$ cat config.mk
export PLATFORM = ihp-sg13g2
export DESIGN_NAME = memory_stage
export DESIGN_NICKNAME = d
export VERILOG_FILES = /design/src/rtl/forwarding.sv /design/src/rtl/instruction.sv /design/src/rtl/pipeline_status.sv /design/src/rtl/memory_stage_pkg.sv /design/src/rtl/load_store_align.sv /design/src/rtl/memory_stage.sv
export SDC_FILE = /design/constraint.sdc
export NUM_CORES = 1
export LEC_CHECK = 0
export BUFFER_PORTS_ARGS = -buffer_cell sg13g2_buf_2
export CAP_MARGIN = 20
export CORE_MARGIN = 24
export CORE_UTILIZATION = 53
export DETAILED_ROUTE_END_ITERATION = 10
export PLACE_DENSITY = 0.82
export SLEW_MARGIN = 20
export SYNTH_ARGS = -nofsm -noshare
export SYNTH_HDL_FRONTEND = slang
export SYNTH_SLANG_ARGS = --single-unit
export TNS_END_PERCENT = 50
$ cat constraint.sdc
create_clock -name clk -period 8.95 [get_ports clk]
set_clock_uncertainty 0.05 [all_clocks]
set_input_delay 0.895 -clock clk [delete_from_list [all_inputs] [get_ports clk]]
set_output_delay 0.895 -clock clk [all_outputs]
set_load 0.03 [all_outputs]
$ cat src/rtl/forwarding.sv
// Result bypass record published by a stage's output register.
package forwarding;
    typedef struct packed {
        logic [4:0]  rd;
        logic [31:0] data;
        logic        data_valid;
    } t;
endpackage

$ cat src/rtl/instruction.sv
// Decoded instruction as carried between pipeline stages.
package instruction;
    typedef enum logic [3:0] {NOP, ADD, LB, LH, LW, LBU, LHU, SB, SH, SW} op_e;

    typedef struct packed {
        op_e        op;
        logic [4:0] rd;
    } t;

    localparam t NOP_INSN = '{op: NOP, rd: 5'd0};
endpackage

$ cat src/rtl/pipeline_status.sv
// Handshake status travelling down (forwards) and up (backwards) the pipeline.
package pipeline_status;
    typedef enum logic [2:0] {BUBBLE, VALID, LOAD_MISALIGNED, STORE_MISALIGNED, ILLEGAL} forwards_t;
    typedef enum logic [1:0] {READY, STALL, JUMP} backwards_t;
endpackage

$ cat src/rtl/memory_stage_pkg.sv
// Load/store width decode shared by the memory stage and its lane aligner.
package memory_stage_pkg;
    typedef enum logic [1:0] {SZ_B, SZ_H, SZ_W} size_e;

    function automatic logic is_load(input instruction::op_e op);
        return op inside {instruction::LB, instruction::LH, instruction::LW,
                          instruction::LBU, instruction::LHU};
    endfunction

    function automatic logic is_store(input instruction::op_e op);
        return op inside {instruction::SB, instruction::SH, instruction::SW};
    endfunction

    function automatic logic is_unsigned(input instruction::op_e op);
        return op inside {instruction::LBU, instruction::LHU};
    endfunction

    function automatic logic writes_rd(input instruction::op_e op);
        return (op == instruction::ADD) || is_load(op);
    endfunction

    function automatic size_e access_size(input instruction::op_e op);
        case (op)
            instruction::LB, instruction::LBU, instruction::SB: return SZ_B;
            instruction::LH, instruction::LHU, instruction::SH: return SZ_H;
            default:                                            return SZ_W;
        endcase
    endfunction

    function automatic logic misaligned(input instruction::op_e op, input logic [1:0] lane);
        case (access_size(op))
            SZ_H:    return lane[0];
            SZ_W:    return lane != 2'b00;
            default: return 1'b0;
        endcase
    endfunction
endpackage

$ cat src/rtl/load_store_align.sv
// Byte-lane steering: store replication/strobes and load extraction/extension.
module load_store_align
    import memory_stage_pkg::*;
(
    input  instruction::op_e op,
    input  logic [1:0]       lane,
    input  logic [31:0]      src,
    input  logic [31:0]      rdata,
    output logic [31:0]      wdata,
    output logic [3:0]       wstrb,
    output logic [31:0]      load_data
);
    logic [31:0] shifted;

    always_comb begin
        shifted   = rdata >> {lane, 3'b000};
        wdata     = src;
        wstrb     = 4'b1111;
        load_data = shifted;
        case (access_size(op))
            SZ_B: begin
                wdata     = {4{src[7:0]}};
                wstrb     = 4'b0001 << lane;
                load_data = is_unsigned(op) ? {24'd0, shifted[7:0]}
                                            : {{24{shifted[7]}}, shifted[7:0]};
            end
            SZ_H: begin
                wdata     = {2{src[15:0]}};
                wstrb     = 4'b0011 << lane;
                load_data = is_unsigned(op) ? {16'd0, shifted[15:0]}
                                            : {{16{shifted[15]}}, shifted[15:0]};
            end
            default: ;
        endcase
    end
endmodule

$ cat src/rtl/memory_stage.sv
// Memory pipeline stage: issues data-bus loads/stores, stalls until ack,
// and registers the result for writeback.
module memory_stage
    import memory_stage_pkg::*;
(
    input  logic                         clk,
    input  logic                         rst,
    input  logic [31:0]                  source_data_in,
    input  logic [31:0]                  rd_data_in,
    input  instruction::t                instruction_in,
    input  logic [31:0]                  program_counter_in,
    input  logic [31:0]                  next_program_counter_in,
    output logic                         dmem_req_out,
    output logic                         dmem_we_out,
    output logic [31:0]                  dmem_addr_out,
    output logic [31:0]                  dmem_wdata_out,
    output logic [3:0]                   dmem_wstrb_out,
    input  logic                         dmem_ack_in,
    input  logic [31:0]                  dmem_rdata_in,
    output logic [31:0]                  source_data_out,
    output logic [31:0]                  rd_data_out,
    output instruction::t                instruction_out,
    output logic [31:0]                  program_counter_out,
    output logic [31:0]                  next_program_counter_out,
    output forwarding::t                 forwarding_out,
    input  pipeline_status::forwards_t   status_forwards_in,
    output pipeline_status::forwards_t   status_forwards_out,
    input  pipeline_status::backwards_t  status_backwards_in,
    output pipeline_status::backwards_t  status_backwards_out,
    input  logic [31:0]                  jump_address_backwards_in,
    output logic [31:0]                  jump_address_backwards_out
);
    typedef enum logic {IDLE, WAIT_ACK} state_e;

    state_e                     state_q, state_d;
    logic                       jumped_q, jumped_d;
    logic [31:0]                pend_src_q, pend_src_d, pend_addr_q, pend_addr_d;
    logic [31:0]                pend_pc_q, pend_pc_d, pend_npc_q, pend_npc_d;
    instruction::t              pend_insn_q, pend_insn_d;
    logic [31:0]                src_q, src_d, rd_q, rd_d, pc_q, pc_d, npc_q, npc_d;
    instruction::t              insn_q, insn_d;
    pipeline_status::forwards_t stat_q, stat_d;

    logic             idle, go, is_jump, in_valid, in_mem, in_misal, start, busy, acc_store, bubble;
    instruction::op_e acc_op;
    logic [31:0]      acc_addr, acc_src, wdata, load_data;
    logic [3:0]       wstrb;

    // Once waiting, the access is replayed from the pending copy so a flushed
    // upstream cannot disturb the bus signals.
    always_comb begin
        idle      = state_q == IDLE;
        is_jump   = status_backwards_in == pipeline_status::JUMP;
        go        = status_backwards_in == pipeline_status::READY;
        in_valid  = status_forwards_in == pipeline_status::VALID;
        in_mem    = is_load(instruction_in.op) || is_store(instruction_in.op);
        in_misal  = misaligned(instruction_in.op, rd_data_in[1:0]);
        start     = idle && go && in_valid && in_mem && !in_misal;
        busy      = !rst && (start || !idle);
        acc_op    = idle ? instruction_in.op : pend_insn_q.op;
        acc_addr  = idle ? rd_data_in : pend_addr_q;
        acc_src   = idle ? source_data_in : pend_src_q;
        acc_store = is_store(acc_op);
    end

    load_store_align u_align (
        .op        (acc_op),
        .lane      (acc_addr[1:0]),
        .src       (acc_src),
        .rdata     (dmem_rdata_in),
        .wdata     (wdata),
        .wstrb     (wstrb),
        .load_data (load_data)
    );

    assign dmem_req_out               = busy;
    assign dmem_we_out                = busy && acc_store;
    assign dmem_addr_out              = busy ? {acc_addr[31:2], 2'b00} : 32'd0;
    assign dmem_wdata_out             = (busy && acc_store) ? wdata : 32'd0;
    assign dmem_wstrb_out             = (busy && acc_store) ? wstrb : 4'd0;
    assign jump_address_backwards_out = jump_address_backwards_in;

    always_comb begin
        status_backwards_out = status_backwards_in;
        if (!is_jump && busy && !dmem_ack_in) status_backwards_out = pipeline_status::STALL;
    end

    always_comb begin
        state_d     = state_q;
        jumped_d    = jumped_q;
        pend_src_d  = pend_src_q;
        pend_addr_d = pend_addr_q;
        pend_pc_d   = pend_pc_q;
        pend_npc_d  = pend_npc_q;
        pend_insn_d = pend_insn_q;
        src_d       = src_q;
        rd_d        = rd_q;
        pc_d        = pc_q;
        npc_d       = npc_q;
        insn_d      = insn_q;
        stat_d      = stat_q;
        bubble      = 1'b0;
        if (idle) begin
            if (is_jump) begin
                bubble = 1'b1;
            end else if (go) begin
                src_d  = source_data_in;
                rd_d   = rd_data_in;
                pc_d   = program_counter_in;
                npc_d  = next_program_counter_in;
                insn_d = instruction_in;
                stat_d = status_forwards_in;
                if (in_valid && in_mem) begin
                    if (in_misal) begin
                        stat_d = is_load(instruction_in.op) ? pipeline_status::LOAD_MISALIGNED
                                                            : pipeline_status::STORE_MISALIGNED;
                    end else if (dmem_ack_in) begin
                        if (is_load(instruction_in.op)) rd_d = load_data;
                    end else begin
                        bubble      = 1'b1;
                        state_d     = WAIT_ACK;
                        jumped_d    = 1'b0;
                        pend_src_d  = source_data_in;
                        pend_addr_d = rd_data_in;
                        pend_pc_d   = program_counter_in;
                        pend_npc_d  = next_program_counter_in;
                        pend_insn_d = instruction_in;
                    end
                end
            end
        end else begin
            if (is_jump) jumped_d = 1'b1;
            // The output register only holds a bubble while waiting, so the
            // result may land even if downstream is stalled.
            if (dmem_ack_in) begin
                state_d = IDLE;
                if (jumped_d) begin
                    bubble = 1'b1;
                end else begin
                    src_d  = pend_src_q;
                    rd_d   = is_load(pend_insn_q.op) ? load_data : pend_addr_q;
                    pc_d   = pend_pc_q;
                    npc_d  = pend_npc_q;
                    insn_d = pend_insn_q;
                    stat_d = pipeline_status::VALID;
                end
            end
        end
        if (bubble) begin
            src_d  = 32'd0;
            rd_d   = 32'd0;
            pc_d   = 32'd0;
            npc_d  = 32'd0;
            insn_d = instruction::NOP_INSN;
            stat_d = pipeline_status::BUBBLE;
        end
    end

    always_ff @(posedge clk or posedge rst) begin
        if (rst) begin
            state_q     <= IDLE;
            jumped_q    <= 1'b0;
            pend_src_q  <= 32'd0;
            pend_addr_q <= 32'd0;
            pend_pc_q   <= 32'd0;
            pend_npc_q  <= 32'd0;
            pend_insn_q <= instruction::NOP_INSN;
            src_q       <= 32'd0;
            rd_q        <= 32'd0;
            pc_q        <= 32'd0;
            npc_q       <= 32'd0;
            insn_q      <= instruction::NOP_INSN;
            stat_q      <= pipeline_status::BUBBLE;
        end else begin
            state_q     <= state_d;
            jumped_q    <= jumped_d;
            pend_src_q  <= pend_src_d;
            pend_addr_q <= pend_addr_d;
            pend_pc_q   <= pend_pc_d;
            pend_npc_q  <= pend_npc_d;
            pend_insn_q <= pend_insn_d;
            src_q       <= src_d;
            rd_q        <= rd_d;
            pc_q        <= pc_d;
            npc_q       <= npc_d;
            insn_q      <= insn_d;
            stat_q      <= stat_d;
        end
    end

    assign source_data_out           = src_q;
    assign rd_data_out               = rd_q;
    assign instruction_out           = insn_q;
    assign program_counter_out       = pc_q;
    assign next_program_counter_out  = npc_q;
    assign status_forwards_out       = stat_q;
    assign forwarding_out.rd         = insn_q.rd;
    assign forwarding_out.data       = rd_q;
    assign forwarding_out.data_valid = (stat_q == pipeline_status::VALID) && writes_rd(insn_q.op)
                                       && (insn_q.rd != 5'd0) && idle;
endmodule

$ cat ihp-sg13g2_excerpts/config.mk
# Some lines of ihp-sg13g2/config.mk
# A value set with ?= is a default, which the design's own settings replace.
export DONT_USE_CELLS += \
sg13g2_lgcp_1 \
sg13g2_sighold \
sg13g2_slgcp_1 \
sg13g2_dfrbp_2
export IO_PLACER_V ?= Metal2
export IO_PLACER_H ?= Metal3
export MIN_ROUTING_LAYER    ?= Metal2
export MAX_ROUTING_LAYER    ?= Metal5
$ cat ihp-sg13g2_excerpts/tech.lef
# Some lines of ihp-sg13g2/lef/sg13g2_tech.lef
LAYER Metal1
  TYPE ROUTING ;
  DIRECTION HORIZONTAL ;
  PITCH 0.42 ;
  WIDTH 0.16 ;
END Metal1
LAYER Metal2
  TYPE ROUTING ;
  DIRECTION VERTICAL ;
  PITCH 0.48 ;
  WIDTH 0.20 ;
END Metal2
LAYER Metal3
  TYPE ROUTING ;
  DIRECTION HORIZONTAL ;
  PITCH 0.42 ;
  WIDTH 0.20 ;
END Metal3
LAYER Metal4
  TYPE ROUTING ;
  DIRECTION VERTICAL ;
  PITCH 0.48 ;
  WIDTH 0.20 ;
END Metal4
LAYER Metal5
  TYPE ROUTING ;
  DIRECTION HORIZONTAL ;
  PITCH 0.42 ;
  WIDTH 0.20 ;
END Metal5
# Some lines of ihp-sg13g2/lef/sg13g2_stdcell.lef
SITE CoreSite
  CLASS CORE ;
  SIZE 0.48 BY 3.78 ;
END CoreSite
$ cat ihp-sg13g2_excerpts/setRC.tcl
# Some lines of ihp-sg13g2/setRC.tcl
# Resistance in kohm and capacitance in pF, per um of wire. Final timing uses extracted values instead.
set_layer_rc -layer Metal2 -resistance 2.53519E-03 -capacitance 1.69121E-04
set_layer_rc -layer Metal3 -resistance 1.54329E-03 -capacitance 1.82832E-04
set_layer_rc -layer Metal4 -resistance 6.31424E-04 -capacitance 1.66454E-04
set_layer_rc -layer Metal5 -resistance 6.84051E-04 -capacitance 8.57431E-05
set_wire_rc -signal -resistance 2.07259E-03 -capacitance 1.73072E-04
set_wire_rc -clock -resistance 2.48603E-03 -capacitance 1.44812E-04
$ cat ihp-sg13g2_excerpts/cells.lib
/* An excerpt, not the whole library; the values are those that the flow read. Cells: for some kinds
   of gate, the type with the most instances after synthesis (run 1). It also covers part of the
   worst setup path after layout (run 1). Some of that path's arcs have their delay table, with only
   the index points near the path's slews and loads. Of an arc's conditions, only those that set its
   delay on the path are kept. Everything else is left out. */
/* ihp-sg13g2/lib/sg13g2_stdcell_typ_1p20V_25C.lib */
library (sg13g2_stdcell_typ_1p20V_25C) {
  delay_model : table_lookup;
  capacitive_load_unit (1,pf);
  leakage_power_unit : "1pW";
  time_unit : "1ns";
  voltage_unit : "1V";
  input_threshold_pct_fall : 50;
  input_threshold_pct_rise : 50;
  nom_temperature : 25;
  nom_voltage : 1.2;
  output_threshold_pct_fall : 50;
  output_threshold_pct_rise : 50;
  slew_lower_threshold_pct_fall : 20;
  slew_lower_threshold_pct_rise : 20;
  slew_upper_threshold_pct_fall : 80;
  slew_upper_threshold_pct_rise : 80;
  operating_conditions (sg13g2_stdcell_typ_1p20V_25C) {
    process : 1;
    temperature : 25;
    voltage : 1.2;
  }
  lu_table_template (TIMING_DELAY_7x7ds1) {
    variable_1 : input_net_transition;
    variable_2 : total_output_net_capacitance;
  }
  cell (sg13g2_a21oi_1) {
    area : 9.072;
    cell_leakage_power : 114.477;
    pin (Y) {
      direction : "output";
      function : "!((A1*A2)+B1)";
    }
    pin (A1) {
      direction : "input";
      capacitance : 0.00301392;
    }
    pin (A2) {
      direction : "input";
      capacitance : 0.00304949;
    }
    pin (B1) {
      direction : "input";
      capacitance : 0.00287829;
    }
  }
  cell (sg13g2_a221oi_1) {
    area : 14.5152;
    pin (Y) {
      direction : "output";
      function : "!((A1*A2)+(B1*B2)+C1)";
      timing () {
        related_pin : "A2";
        timing_sense : negative_unate;
        timing_type : combinational;
        when : "(A1 * B1 * !B2 * !C1)";
        cell_rise (TIMING_DELAY_7x7ds1) {
          index_1 ("0.0186, 0.0966");
          index_2 ("0.0234, 0.039");
          values ( \
            "0.318279, 0.455509", \
            "0.349803, 0.48724" \
          );
        }
      }
    }
    pin (A1) {
      direction : "input";
      capacitance : 0.00296655;
    }
    pin (A2) {
      direction : "input";
      capacitance : 0.00300247;
    }
    pin (B1) {
      direction : "input";
      capacitance : 0.00292453;
    }
    pin (B2) {
      direction : "input";
      capacitance : 0.00302059;
    }
    pin (C1) {
      direction : "input";
      capacitance : 0.0028559;
    }
  }
  cell (sg13g2_buf_1) {
    area : 7.2576;
    cell_leakage_power : 110.317;
    pin (X) {
      direction : "output";
      function : "A";
    }
    pin (A) {
      direction : "input";
      capacitance : 0.00226339;
    }
  }
  cell (sg13g2_buf_2) {
    area : 9.072;
    pin (X) {
      direction : "output";
      function : "A";
      timing () {
        related_pin : "A";
        timing_sense : positive_unate;
        timing_type : combinational;
        cell_fall (TIMING_DELAY_7x7ds1) {
          index_1 ("0.0186, 0.0966");
          index_2 ("0.001, 0.0468");
          values ( \
            "0.0610477, 0.122568", \
            "0.0973287, 0.160149" \
          );
        }
      }
    }
    pin (A) {
      direction : "input";
      capacitance : 0.00261926;
    }
  }
  cell (sg13g2_dfrbpq_1) {
    area : 48.9888;
    cell_leakage_power : 510.516;
    pin (Q) {
      direction : "output";
      function : "IQ";
    }
    pin (CLK) {
      direction : "input";
      capacitance : 0.00276968;
    }
    pin (D) {
      direction : "input";
      capacitance : 0.00141962;
    }
    pin (RESET_B) {
      direction : "input";
      capacitance : 0.00508666;
    }
    ff (IQ,IQN) {
      clear : "RESET_B'";
      clocked_on : "CLK";
      next_state : "D";
    }
  }
  cell (sg13g2_mux2_1) {
    area : 18.144;
    cell_leakage_power : 246.339;
    pin (X) {
      direction : "output";
      function : "(!S*A0)+(S*A1)";
      timing () {
        related_pin : "S";
        timing_sense : negative_unate;
        timing_type : combinational;
        when : "(A0 * !A1)";
        cell_fall (TIMING_DELAY_7x7ds1) {
          index_1 ("0.0186, 0.0966, 0.174");
          index_2 ("0.001, 0.0234, 0.039");
          values ( \
            "0.138607, 0.204684, 0.240811", \
            "0.171992, 0.237997, 0.274246", \
            "0.193266, 0.259153, 0.295551" \
          );
        }
      }
    }
    pin (A0) {
      direction : "input";
      capacitance : 0.00278055;
    }
    pin (A1) {
      direction : "input";
      capacitance : 0.00288461;
    }
    pin (S) {
      direction : "input";
      capacitance : 0.00505031;
    }
  }
  cell (sg13g2_nor2_1) {
    area : 7.2576;
    cell_leakage_power : 82.9235;
    pin (Y) {
      direction : "output";
      function : "!(A+B)";
    }
    pin (A) {
      direction : "input";
      capacitance : 0.00304068;
    }
    pin (B) {
      direction : "input";
      capacitance : 0.00291906;
    }
  }
  cell (sg13g2_o21ai_1) {
    area : 9.072;
    pin (Y) {
      direction : "output";
      function : "!((A1+A2)*B1)";
      timing () {
        related_pin : "A2";
        timing_sense : negative_unate;
        timing_type : combinational;
        cell_rise (TIMING_DELAY_7x7ds1) {
          index_1 ("0.0186, 0.0966, 0.174");
          index_2 ("0.039, 0.0648");
          values ( \
            "0.323736, 0.501108", \
            "0.359716, 0.537206", \
            "0.394957, 0.572486" \
          );
        }
      }
    }
    pin (A1) {
      direction : "input";
      capacitance : 0.00337155;
    }
    pin (A2) {
      direction : "input";
      capacitance : 0.0033406;
    }
    pin (B1) {
      direction : "input";
      capacitance : 0.00320963;
    }
  }
  cell (sg13g2_or2_1) {
    area : 9.072;
    pin (X) {
      direction : "output";
      function : "(A+B)";
      timing () {
        related_pin : "A";
        timing_sense : positive_unate;
        timing_type : combinational;
        cell_rise (TIMING_DELAY_7x7ds1) {
          index_1 ("0.3294, 0.6408");
          index_2 ("0.001, 0.0234");
          values ( \
            "0.152188, 0.221451", \
            "0.198737, 0.275622" \
          );
        }
      }
    }
    pin (A) {
      direction : "input";
      capacitance : 0.00246875;
    }
    pin (B) {
      direction : "input";
      capacitance : 0.00229712;
    }
  }
}
======== After elaboration in Yosys (flattened, before gate mapping) ========
Index checks and enable logic that the tools add are counted.
storage, ports and cells
  memories kept ........................... 0
  input port bits ......................... 209
  word-level logic and storage cells ...... 176
  bits in writable memories ............... 0
  register bits ........................... 279
  latch bits .............................. 0
  ROM bits ................................ 0
cells by class
  equal/unequal tests ..................... 38
  divide/modulo/power cells ............... 0
  shift operators ......................... 3
  bitwise gates (word level) .............. 4
  $mul .................................... 0
  $add $sub $neg .......................... 0
  magnitude comparators ................... 0
  muxes and demuxes ....................... 77
  reductions and logical operators ........ 39
operators by type and width
  kind                                                 count
  2-to-1 mux 32 bit                                    35
  case mux 32 bit (2 select lines)                     2
  2-to-1 mux 9 bit                                     6
  equality test 4 x 3 -> 1 bit, second input constant  13
  equality test 4 x 2 -> 1 bit, second input constant  8
  right shift 32 x 5 -> 32 bit                         1
  2-to-1 mux 3 bit                                     8
  nonzero test 5 bit                                   4
  2-to-1 mux 1 bit                                     19
  equality test 4 bit, second input constant           4
  logical AND 1 bit                                    12
  OR reduction 3 bit                                   4
  nonzero test 3 bit                                   3
  2-to-1 mux 4 bit                                     2
  case mux 2 bit (2 select lines)                      2
  case mux 4 bit (2 select lines)                      1
  nonzero test 2 bit                                   4
  equality test 3 x 1 -> 1 bit, second input constant  2
  != test 3 x 2 -> 1 bit, second input constant        2
  AND reduction 6 bit                                  1
  AND reduction 5 bit                                  1
  equality test 2 x 1 -> 1 bit, second input constant  2
  equality test 2 bit, second input constant           2
  equality test 4 x 1 -> 1 bit, second input constant  1
  other kinds (12)                                     22

======== Depth between registers and ports, before layout ========
Gate-level depths: netlist (run 1).
  depth after elaboration ................. 14
  mapped depth ............................ 12

======== By module ========
From an unflattened synthesis (run 1), not the netlist that was laid out.
second synthesis, totals
  cells, all modules ...................... 1648
  area total of the unflattened synthesis .. 29017.1 sq um
by module, submodules not included
  module            times used  cells each  area each (sq um)
  memory_stage      1           1477        27078.1
  load_store_align  1           171         1939.0

======== Least setup slack after synthesis (run 1) ========
OpenSTA, ideal clock, no wires.
  kind .................................... input -> output
  start point ............................. input rst
  end point ............................... output dmem_wdata_out[23]
  path buffers ............................ 3
  path slack .............................. 2.083 ns
  arrival ................................. 5.922 ns
  stages .................................. 7
  data required time ...................... 8.005 ns
  cells stage by stage .................... inv_1 -> o21ai_1 -> buf_2 -> or2_1 -> buf_4 -> buf_4 -> nor3_1
between the ends
  word-level cells in the longest chain between the ends .. 4
RTL lines
  what                         RTL line            source
  start, declared              memory_stage.sv:7   input logic rst,
  logical NOT 1 bit (no line)  -
  logical AND 1 bit            memory_stage.sv:59  busy = !rst && (start || !idle);
  logical AND 1 bit            memory_stage.sv:79  assign dmem_wdata_out = (busy && acc_store) ? wdata : 32'd0;
  2-to-1 mux 32 bit            memory_stage.sv:79
  end, declared                memory_stage.sv:16  output logic [31:0] dmem_wdata_out,
No other way between the ends.

======== Final worst setup path (run 1) ========
  start point ............................. input instruction_in[6] in the netlist's numbering
  end point ............................... output dmem_wdata_out[29]
between the ends
  word-level cells in the longest chain between the ends .. 11
RTL lines
  what                                                                        RTL line                                        source
  start, declared                                                             memory_stage.sv:10                              input instruction::t instruction_in,
  equality test 4 bit (tied with other cells)                                 memory_stage_pkg.sv:11, memory_stage_pkg.sv:23
  OR reduction 3 bit                                                          memory_stage_pkg.sv:23                          case (op)
  case mux 2 bit (2 select lines)                                             memory_stage_pkg.sv:23
  equality test 2 bit / equality test 2 x 1 -> 1 bit (equally long branches)  memory_stage_pkg.sv:31                          case (access_size(op))
  case mux 1 bit (2 select lines)                                             memory_stage_pkg.sv:31
  logical NOT 1 bit                                                           memory_stage.sv:58                              start = idle && go && in_valid && in_mem && !in_misal;
  logical AND 1 bit                                                           memory_stage.sv:58
  logical OR 1 bit                                                            memory_stage.sv:59
  logical AND 1 bit                                                           memory_stage.sv:59
  logical AND 1 bit                                                           memory_stage.sv:79
  2-to-1 mux 32 bit *                                                         memory_stage.sv:79
Mark *: on every way between the ends. The rest lies on a longest branch, timed or not.

======== The excerpt's cells in the synthesized netlist (run 1) ========
cells by type
  library cell      count  area of all instances (sq um)
  nor2_1            307    2228.1
  dfrbpq_1          279    13667.9
  a21oi_1           223    2023.1
  mux2_1            207    3755.8
  buf_1             135    979.8
  o21ai_1           41     372.0
  buf_2             33     299.4
  a221oi_1          19     275.8
  or2_1             9      81.6
  other types (27)  389    3999.3
  all cells         1642   27682.6

======== Worst setup path after layout (run 1), arc by arc ========
Extracted parasitics: loads include the wires, and delays are computed at the effective capacitance, not at the whole load.
start of the path
  kind .................................... input -> output
  input arrival ........................... 0.8950 ns
arcs
  library cell  pins     edges         input wire delay (ns)  slew at the input (ns)  fanout  load (pF)  cell delay (ns)
  buf_2         A to X   fall to fall  0.0003                 0.0006                  7       0.0274     0.0878
  inv_1         A to Y   fall to rise  0.0004                 0.0534                  3       0.0166     0.0811
  mux2_1        S to X   rise to fall  0.0003                 0.0792                  1       0.0040     0.1733
  a221oi_1      A2 to Y  fall to rise  0.0000                 0.0377                  5       0.0237     0.3281
  nor4_2        C to Y   rise to fall  0.0003                 0.3484                  2       0.0088     0.1171
  o21ai_1       A2 to Y  fall to rise  0.0001                 0.0823                  8       0.0529     0.4471
  or2_1         A to X   rise to rise  0.0025                 0.5366                  6       0.0232     0.2568
  buf_1         A to X   rise to rise  0.0002                 0.1049                  6       0.0287     0.1659
  buf_1         A to X   rise to rise  0.0002                 0.1232                  7       0.0264     0.1648
  buf_1         A to X   rise to rise  0.0002                 0.1139                  8       0.0306     0.1741
  a21oi_1       B1 to Y  rise to fall  0.0003                 0.1308                  1       0.0050     0.0644
  buf_2         A to X   fall to fall  0.0000                 0.0608                  1       0.0372     0.1292
at the end point
  arrival ................................. 3.0903 ns
  data required time ...................... 8.0050 ns
  path slack .............................. 4.9147 ns

==> results of run 1 <==
worst max-delay path: cells and delay by family:
| family | cells | cell delay [ps] |
|---|---|---|
| multiplexers | 1 | 170 |
| buffers and inverters | 6 | 800 |
| AND/OR/NAND/NOR | 2 | 380 |
| AO/OA/AOI/OAI | 3 | 840 |
stage by stage:
stage          worst slack (ps)  std cells  instance area [µm²]  power [W]
5_1_grt                    4756       2115                32970   0.003467
3_3_place_gp               5031       2065                30930   0.002281
3_5_place_dp               4928       2065                30930   0.002294
2_1_floorplan              2083       1643                27690   0.002171
4_1_cts                    4922       2115                32970   0.003381
6_report                   4915       2115                32970   0.003378
final timing paths:
kind	to	slack, ps	cells past startpoint
min	program_counter_out[7]	250	2
min in group asynchronous	pend_addr_q[1]	1020	3
max reg2reg	rd_data_out[21]	6350	10
min reg2reg	program_counter_out[7]	250	2
max	dmem_wdata_out[29]	4910	12
max in group asynchronous	pend_npc_q[3]	6660	8
cell usage after synthesis, drive strengths merged:
library cell  instances
a21oi               225
and3                  3
nand3                12
nand2b                2
nand4                 6
and4                  1
a21o                 18
xor2                  2
nor3                 58
or2                   9
a22oi                39
tielo                 1
nand2                47
a221oi               19
buf                 207
and2                 84
o21ai                41
dfrbpq              279
nor2b                17
nor4                  4
nor2                310
mux2                207
mux4                  1
or3                   2
inv                  48
cells in the final DEF, fill, tap and decap left out, drive strengths merged, types with 2 or more instances in the layout:
cell | Yosys | layout
mux2 | 207 | 207
nand4 | 6 | 6
or2 | 9 | 9
nand3 | 12 | 12
nor2 | 310 | 310
nand2b | 2 | 2
o21ai | 41 | 41
or3 | 2 | 2
xor2 | 2 | 2
a22oi | 39 | 39
a21oi | 225 | 225
inv | 48 | 49
tielo | 1 | 2
dfrbpq | 279 | 279
nor3 | 58 | 58
nor4 | 4 | 4
and3 | 3 | 3
and2 | 84 | 84
a21o | 18 | 18
a221oi | 19 | 19
buf | 207 | 678
nand2 | 47 | 47
nor2b | 17 | 17
power groups by stage:
stage | registers, W | clock network, W | logic (W)
floorplan | 0.00198 | 0 | 0.000195
global placement | 0.00190 | 0 | 0.000378
detailed placement | 0.00191 | 0 | 0.000387
CTS | 0.00190 | 0.00110 | 0.000388
global route | 0.00191 | 0.00114 | 0.000418
finish | 0.00190 | 0.00109 | 0.000390
cells by family after synthesis:
family / Yosys count
buffers and inverters: 255
flip-flops: 279
XOR/XNOR: 2
multiplexers: 208
AO/OA/AOI/OAI: 342
other: 1
AND/OR/NAND/NOR: 555
metal layers:
layer   share of wire (%)  wire (µm)
Metal2                 49      35030
Metal3                 47      33600
Metal4                3.9       2790
Metal5             0.0070          5
registers in the layout (all words and copies together), names as in the netlist, 3 cells and up:
signal,count
forwarding_out,5
instruction_out,4
next_program_counter_out,32
pend_addr_q,32
pend_insn_q,9
pend_npc_q,32
pend_pc_q,32
pend_src_q,32
program_counter_out,32
rd_data_out,32
source_data_out,32
status_forwards_out,3
area by class of cell:
| class | count | area [µm²] | share of cell area, % |
|---|---|---|---|
| multi-input cells | 1107 | 11650 | 35.35 |
| repair buffers | 629 | 5334 | 16.18 |
| inverters | 48 | 264.9 | 0.8036 |
| clock inverters | 1 | 5.443 | 0.01651 |
| clock buffers | 49 | 2027 | 6.148 |
| flip-flops and latches | 279 | 13670 | 41.46 |
| tie cells | 2 | 14.52 | 0.04403 |
==> flow_summary.toml, run 1 <==
[clock_network]
post_cts_resized = 0
cts_root_buf = "buf_8"
insertion_delay_ps = 300
ctsHoldBuffers = 0
postCtsSetupRepairBufs = 0
cts_tree = "built"
ctsHtreeMaxLevel = 3
clk_pin_slew_ps = 30
clockBufferDepth = 3
cts.sinks = 279
cts_buffers = 44

[hold_path]
hp-class = "reg -> reg"
holdCritStartpoint = "program_counter_out[7]"

[grt]
antenna_found_initial = 0
grt_pass1_wl_mm = 104.8
first_global_vias = 13810
use_metal4_pct = 0.3361
grt_max_degree = 9
grtUsagemetal3_pct = 20.00
overflow = 0
use_metal2_pct = 27.82
grt_usage_pct = 11.84
top_usage_layer = "Metal2"

[synthesis]
synthSimpleGateAreaFrac_pct = 16.17
synth.avg_cell_area_um2 = 16.86
synth-xor-area-share_pct = 0.1049
synth_area_um2 = 27680
ys_seq_area_share_pct = 49.37
synthMuxAreaShare_pct = 13.71
synth_top_area_share_pct = 49.37
synth_comb_area_leader = "simple AND/OR/NAND/NOR gates"
yosysTopAreaCell = "dfrbpq_1"
synth_warnings = 1
yosysUniqueCellTypes = 36
synth_area_leaders = "dfrbpq_1 49%, mux2_1 14%, nor2_1 8.0%, a21oi_1 7.3%, buf_1 3.5%"
ys_seq_elements = 279
synth_compound_area_share_pct = 12.11
synthCells = 1642

[setup_path]
worstPathRequired_ps = 8010
startpoint_type = "input port"
crit_path_end_kind = "primary output"
arrival_ps = 3090
cp_slowest_cell = "o21ai_1"
crit_chain = "buf_2 > inv_1 > mux2_1 > a221oi_1 > nor4_2 > o21ai_1 > or2_1 > buf_1 > buf_1 > buf_1 > a21oi_1 > buf_2"
crit_fanout = 8
crit_top_cell = "buf_1"
regToRegStartpoint = "state_q"
path_class = "in -> out"
startpoint = "instruction_in[6]"
max_stage_delay_ps = 450

[routing]
wl_per_cell_um = 33.77
postRouteAntennaNets = 0
drtIter0Drc = 803
drt_wl_total_mm = 71.43
drc_errors = 0
viasPerCell = 6.320
dr.pass1.iters = 5
vias = 13370

[timing]
fmax_mhz = 247.8
slew_headroom_pct = 74.33
setup-tns-final_ps = 0
setup_viol = 0
holdWs_ps = 248.8
fanout_violations = 0
final.period_utilization_pct = 45.09
slew_viol_final = 0
hold_violations = 0
fin_crit_ps = 4035
worstMarginPinSlew_ps = 643.5
rsz0062_at_grt = "no"

[pwr]
p_leak_nw = 1369
powerDensity_nw_per_um2 = 102.5
switchingPower_w = 0.0006600
switching_share_pct = 19.54
combinationalPowerShare_pct = 11.5
clockPowerShare_pct = 32.3
ir_drop_v = 0.001688
p_seq_share_pct = 56.1
p_int_w = 0.002717

[floorplan]
rows = 59
start_util_pct = 54.33
die_w_um = 276.5
nWellTaps = 0
coreArea_um2 = 50960
die_h_um = 276.5
die-area_um2 = 76480
io_pins = 491

[outcome]
status = "finished clean"

[finish]
fillers = 2445
drive_above_1_share_pct = 22.98
area_growth_pct = 19.08
utilization_pct = 64.70
n_antenna_cell = 0
fin_nets = 2320

[placement]
place_hpwl_mm = 59.03
place.gp.congestion = 0.6220
io_buffers = 424

[run]
max-cap-violations = 0
Power figures use the tool's default switching activity.
==> inputs of run 2 (changes only) <==
clock period = 3.9 ns   (was 8.95 ns; I/O delays follow)
==> run 2 against run 1 <==
Critical endpoint is now dmem_wdata_out[20]. Design area is essentially flat. Global-route usage grew 0.10 points. First-iteration DRC count grew 6.4%. Flip-flop and latch count is the same.
==> flow_summary.toml, run 2 (synthesis results as in run 1) <==
[hold_path]
hp-class = "in -> reg"
holdCritStartpoint = "program_counter_in[10]"

[setup_path]
crit_path_end_kind = "primary output"
startpoint_type = "input port"
worst-path-buf-inv = 6
max_stage_delay_ps = 340
crit_top_cell = "buf_1"
cp_slowest_cell = "a221oi_1"
worstPathRequired_ps = 3460
path_class = "in -> out"
arrival_ps = 2480
critPathTopFamily = "buffers and inverters"
startpoint = "instruction_in[6]"
crit_chain = "buf_2 > inv_1 > mux2_1 > a221oi_1 > nor4_2 > o21ai_1 > or2_1 > buf_1 > buf_1 > buf_1 > nor3_1 > buf_2"
crit_fanout = 8
regToRegStartpoint = "state_q"

[routing]
drtIter0Drc = 854
postRouteAntennaNets = 0
dr.pass1.iters = 4
wl_metal2_mm = 35.66
drt_wl_total_mm = 72.25
wl_per_cell_um = 34.11
wl_metal4_mm = 2.766
vias = 13610
drc_errors = 0
dr_wl_metal3_mm = 33.79
viasPerCell = 6.424
dr.max_layer_used = "Metal5"

[floorplan]
nWellTaps = 0
die_h_um = 276.5
rows = 59
coreArea_um2 = 50960
io_pins = 491
die_w_um = 276.5
start_util_pct = 54.33
die-area_um2 = 76480

[placement]
place_hpwl_mm = 59.01
dp_cells = 2068
io_buffers = 424
place.gp.congestion = 0.6253

[grt]
grt_max_degree = 9
grt_pass1_wl_mm = 106.1
grt_usage_pct = 11.95
first_global_vias = 14070
antenna_found_initial = 0
overflow = 0

[clock_network]
clockBufferDepth = 3
clk_pin_slew_ps = 30
ctsHoldBuffers = 0
cts.sinks = 279
insertion_delay_ps = 300
cts_buffers = 44
ctsHtreeMaxLevel = 3
cts_root_buf = "buf_8"
cts_tree = "built"
postCtsSetupRepairBufs = 0
post_cts_resized = 0

[timing]
fmax_mhz = 342.8
hold_violations = 0
holdWs_ps = 234.6
slew_headroom_pct = 79.98
setup-tns-final_ps = 0
rsz0062_at_grt = "no"
fin_crit_ps = 2917
final.period_utilization_pct = 74.80
slew_viol_final = 0
fanout_violations = 0
setup_viol = 0
worstMarginPinSlew_ps = 501.9

[pwr]
p_leak_nw = 1365
powerDensity_nw_per_um2 = 235.1
finalPower_w = 0.007757
ir_drop_v = 0.006962

[finish]
fillers = 2440
n_antenna_cell = 0
fin_nets = 2323
utilization_pct = 64.75
drive_above_1_share_pct = 23.04
area_growth_pct = 19.17
instances_no_fill = 2118
final_cell_mix = "425 x buf_2, 307 x nor2_1, 279 x dfrbpq_1"
layout_commonest_cell = "buf_2"

[outcome]
status = "finished clean"

[run]
max-cap-violations = 0
[run 2: per-stage QoR]
stage          setup WS, ps  area (µm²)
6_report              982.9       32990
2_1_floorplan         123.8       27690
5_1_grt               872.0       32990
3_3_place_gp           1136       30960
4_1_cts                1052       32990
3_5_place_dp           1059       30960
[run 2: path summary, 6_finish.rpt]
path                       slack (ps)  cells after the start                 endpoint
setup / recovery                  980                     12       dmem_wdata_out[20]
hold / removal                    230                      2            pend_pc_q[10]
setup reg to reg                 1480                     12  program_counter_out[10]
hold reg to reg                   250                      2  program_counter_out[13]
max in group asynchronous        1790                      9           pend_src_q[11]
min in group asynchronous         490                      3           pend_npc_q[20]
[run 2: worst register-to-register path, delay by kind of cell (launching register included)]
kind | cells | stage delay [ps]
flip-flops | 1 | 220
buffers and inverters | 7 | 1480
AND/OR/NAND/NOR | 4 | 480
AO/OA/AOI/OAI | 1 | 80
[run 2: where the power goes]
| part | internal (W) | switching [W] | total [W] |
|---|---|---|---|
| sequential | 0.00424 | 0.000113 | 0.00435 |
| clock | 0.00165 | 0.000858 | 0.00251 |
| combinational | 0.000345 | 0.000550 | 0.000895 |
| total | 0.00623 | 0.00152 | 0.00776 |
[run 2: cell type report]
class                   count  area (µm²)  share of cell area (%)
repair buffers            632        5358                   16.24
clock inverters             1       5.443                 0.01650
inverters                  48       266.7                  0.8084
flip-flops and latches    279       13670                   41.43
tie cells                   2       14.52                 0.04400
clock buffers              49        2027                   6.143
multi-input cells        1107       11650                   35.32
[run 2: per-layer routing]
layer | up-vias | global-route usage, %
Metal1 | 6673 | -
Metal2 | 6504 | 28.08
Metal3 | 426 | 19.93
Metal4 | 2 | 0.6274
Metal5 | - | 0
==> inputs of run 3 (changes only) <==
CORE_UTILIZATION = 48   (was 53)
PLACE_DENSITY = 0.78   (was 0.82)
clock period = 2.5 ns   (was 3.9 ns; I/O delays follow)
==> run 3 against run 2 <==
Sequential power increased by 56%. Utilization decreased by 5.8 points. Via count decreased by 1.2%. Combinational power increased by 55%. Total power increased by 56%. Register-to-register slack got worse by 1000 ps. Highest routed layer unchanged.
==> flow_summary.toml, run 3 (synthesis results as in run 1) <==
[floorplan]
die-area_um2 = 83030
die_h_um = 288.2
io_pins = 491
start_util_pct = 49.22
die_w_um = 288.2
nWellTaps = 0
coreArea_um2 = 56250
rows = 62

[setup_path]
crit_path_end_kind = "primary output"
crit_chain = "buf_2 > inv_1 > mux2_1 > a221oi_1 > nor4_2 > o21ai_1 > buf_1 > buf_1 > buf_1 > nor2_1 > buf_2"
arrival_ps = 2060
path_class = "in -> out"
startpoint_type = "input port"
critPathTopFamily = "buffers and inverters"
worstPathRequired_ps = 2200
crit_fanout = 8
max_stage_delay_ps = 350
crit_top_cell = "buf_1"
cp_slowest_cell = "a221oi_1"
worst-path-buf-inv = 6

[pwr]
powerDensity_nw_per_um2 = 364.4
ir_drop_v = 0.007350
p_leak_nw = 1676

[timing]
fanout_violations = 0
fin_ws_ps = 135.1
slew_headroom_pct = 81.25
fmax_mhz = 422.8
final.period_utilization_pct = 94.60
rsz0062_at_grt = "no"
worstMarginPinSlew_ps = 470.1
setup-tns-final_ps = 0
fin_crit_ps = 2365
hold_violations = 0
setup_viol = 0
slew_viol_final = 0

[finish]
final_cell_mix = "430 x buf_2, 307 x nor2_1, 278 x dfrbpq_1"
layout_commonest_cell = "buf_2"
drive_above_1_share_pct = 23.50
n_antenna_cell = 0
fin_nets = 2333
area_growth_pct = 19.67

[clock_network]
cts_root_buf = "buf_8"
insertion_delay_ps = 300
ctsHoldBuffers = 0
cts_tree = "built"
postCtsSetupRepairBufs = 0
clk_pin_slew_ps = 20
cts.sinks = 279
post_cts_resized = 0
cts_buffers = 44
clockBufferDepth = 3
ctsHtreeMaxLevel = 3

[routing]
vias = 13440
dr.pass1.iters = 5
drtIter0Drc = 735
viasPerCell = 6.315
wl_metal2_mm = 36.29
postRouteAntennaNets = 0
wl_metal4_mm = 2.557
dr_wl_metal3_mm = 32.96
drt_wl_total_mm = 71.95
wl_per_cell_um = 33.81
drc_errors = 0

[placement]
place_hpwl_mm = 59.97
dp_slack_ps = 168.8
io_buffers = 424
place.gp.congestion = 0.6038

[grt]
overflow = 0
grt_max_degree = 9
grt_usage_pct = 10.88
first_global_vias = 13890
grt_pass1_wl_mm = 105.4
antenna_found_initial = 0

[hold_path]
hp-class = "in -> reg"

[outcome]
status = "finished clean"

[run]
max-cap-violations = 0
-- run 3: cell count changes in the layout (fill, tap and decap cells not counted) --
cell      delta
dfrbpq_1     -1
inv_4        +1
buf_2        +5
buf_4        +5
buf_1        -1
inv_2        -1
buf_8        +1
dfrbpq_2     +1
-- run 3: final timing paths --
kind	startpoint	end	slack (ps)	depth (start not counted)
setup / recovery	instruction_in[6]	dmem_addr_out[9]	140	11
hold / removal	source_data_in[5]	pend_src_q[5]	90	2
setup reg to reg	state_q	rd_data_out[21]	460	9
hold reg to reg	pend_addr_q[11]	pend_addr_q[11]	250	2
max in group asynchronous	rst	source_data_out[5]	980	7
min in group asynchronous	rst	pend_npc_q[14]	310	3
-- run 3: power breakdown --
part	internal (W)	switching, W
combinational	0.000542	0.000846
clock	0.00258	0.00132
sequential	0.00661	0.000176
-- run 3: per-stage QoR --
| step | area (µm²) | power [W] | hold slack [ps] | instances | utilization (%) |
|---|---|---|---|---|---|
| global route | 33130 | 0.01241 | 47.56 | 2128 | 58.90 |
| CTS | 33130 | 0.01210 | 61.01 | 2128 | 58.90 |
| detailed placement | 31100 | 0.008213 | 237.8 | 2078 | 55.29 |
| floorplan | 27700 | 0.007689 | 212.5 | 1643 | - |
| global placement | 31100 | 0.008170 | 224.6 | 2078 | 55.29 |
| finish | 33130 | 0.01207 | 91.59 | 2128 | 58.90 |
-- run 3: area by class of cell --
cell class	count	area (µm²)
tie	2	14.52
fill	2904	23120
clock buffer	49	2027
multi-input combinational	1107	11650
timing repair buffer	642	5492
clock inverter	1	5.443
inverter	48	270.3
sequential	279	13670
-- run 3: worst reg2reg max path, stage delays in order (launching register included) --
cell and delay (ps):
dfrbpq_2 240, buf_1 210, mux2_1 320, and2_1 120, a21oi_1 100, a221oi_1 130
a221oi_1 290, buf_1 240, a21o_1 150, a21oi_1 60
-- run 3: metal layers --
layer | vias to the layer above | track usage, % | part of all wire, %
Metal1 | 6684 | - | -
Metal2 | 6357 | 25.85 | 50
Metal3 | 388 | 18.13 | 46
Metal4 | 10 | 0.2728 | 3.6
Metal5 | - | 0 | 0.21
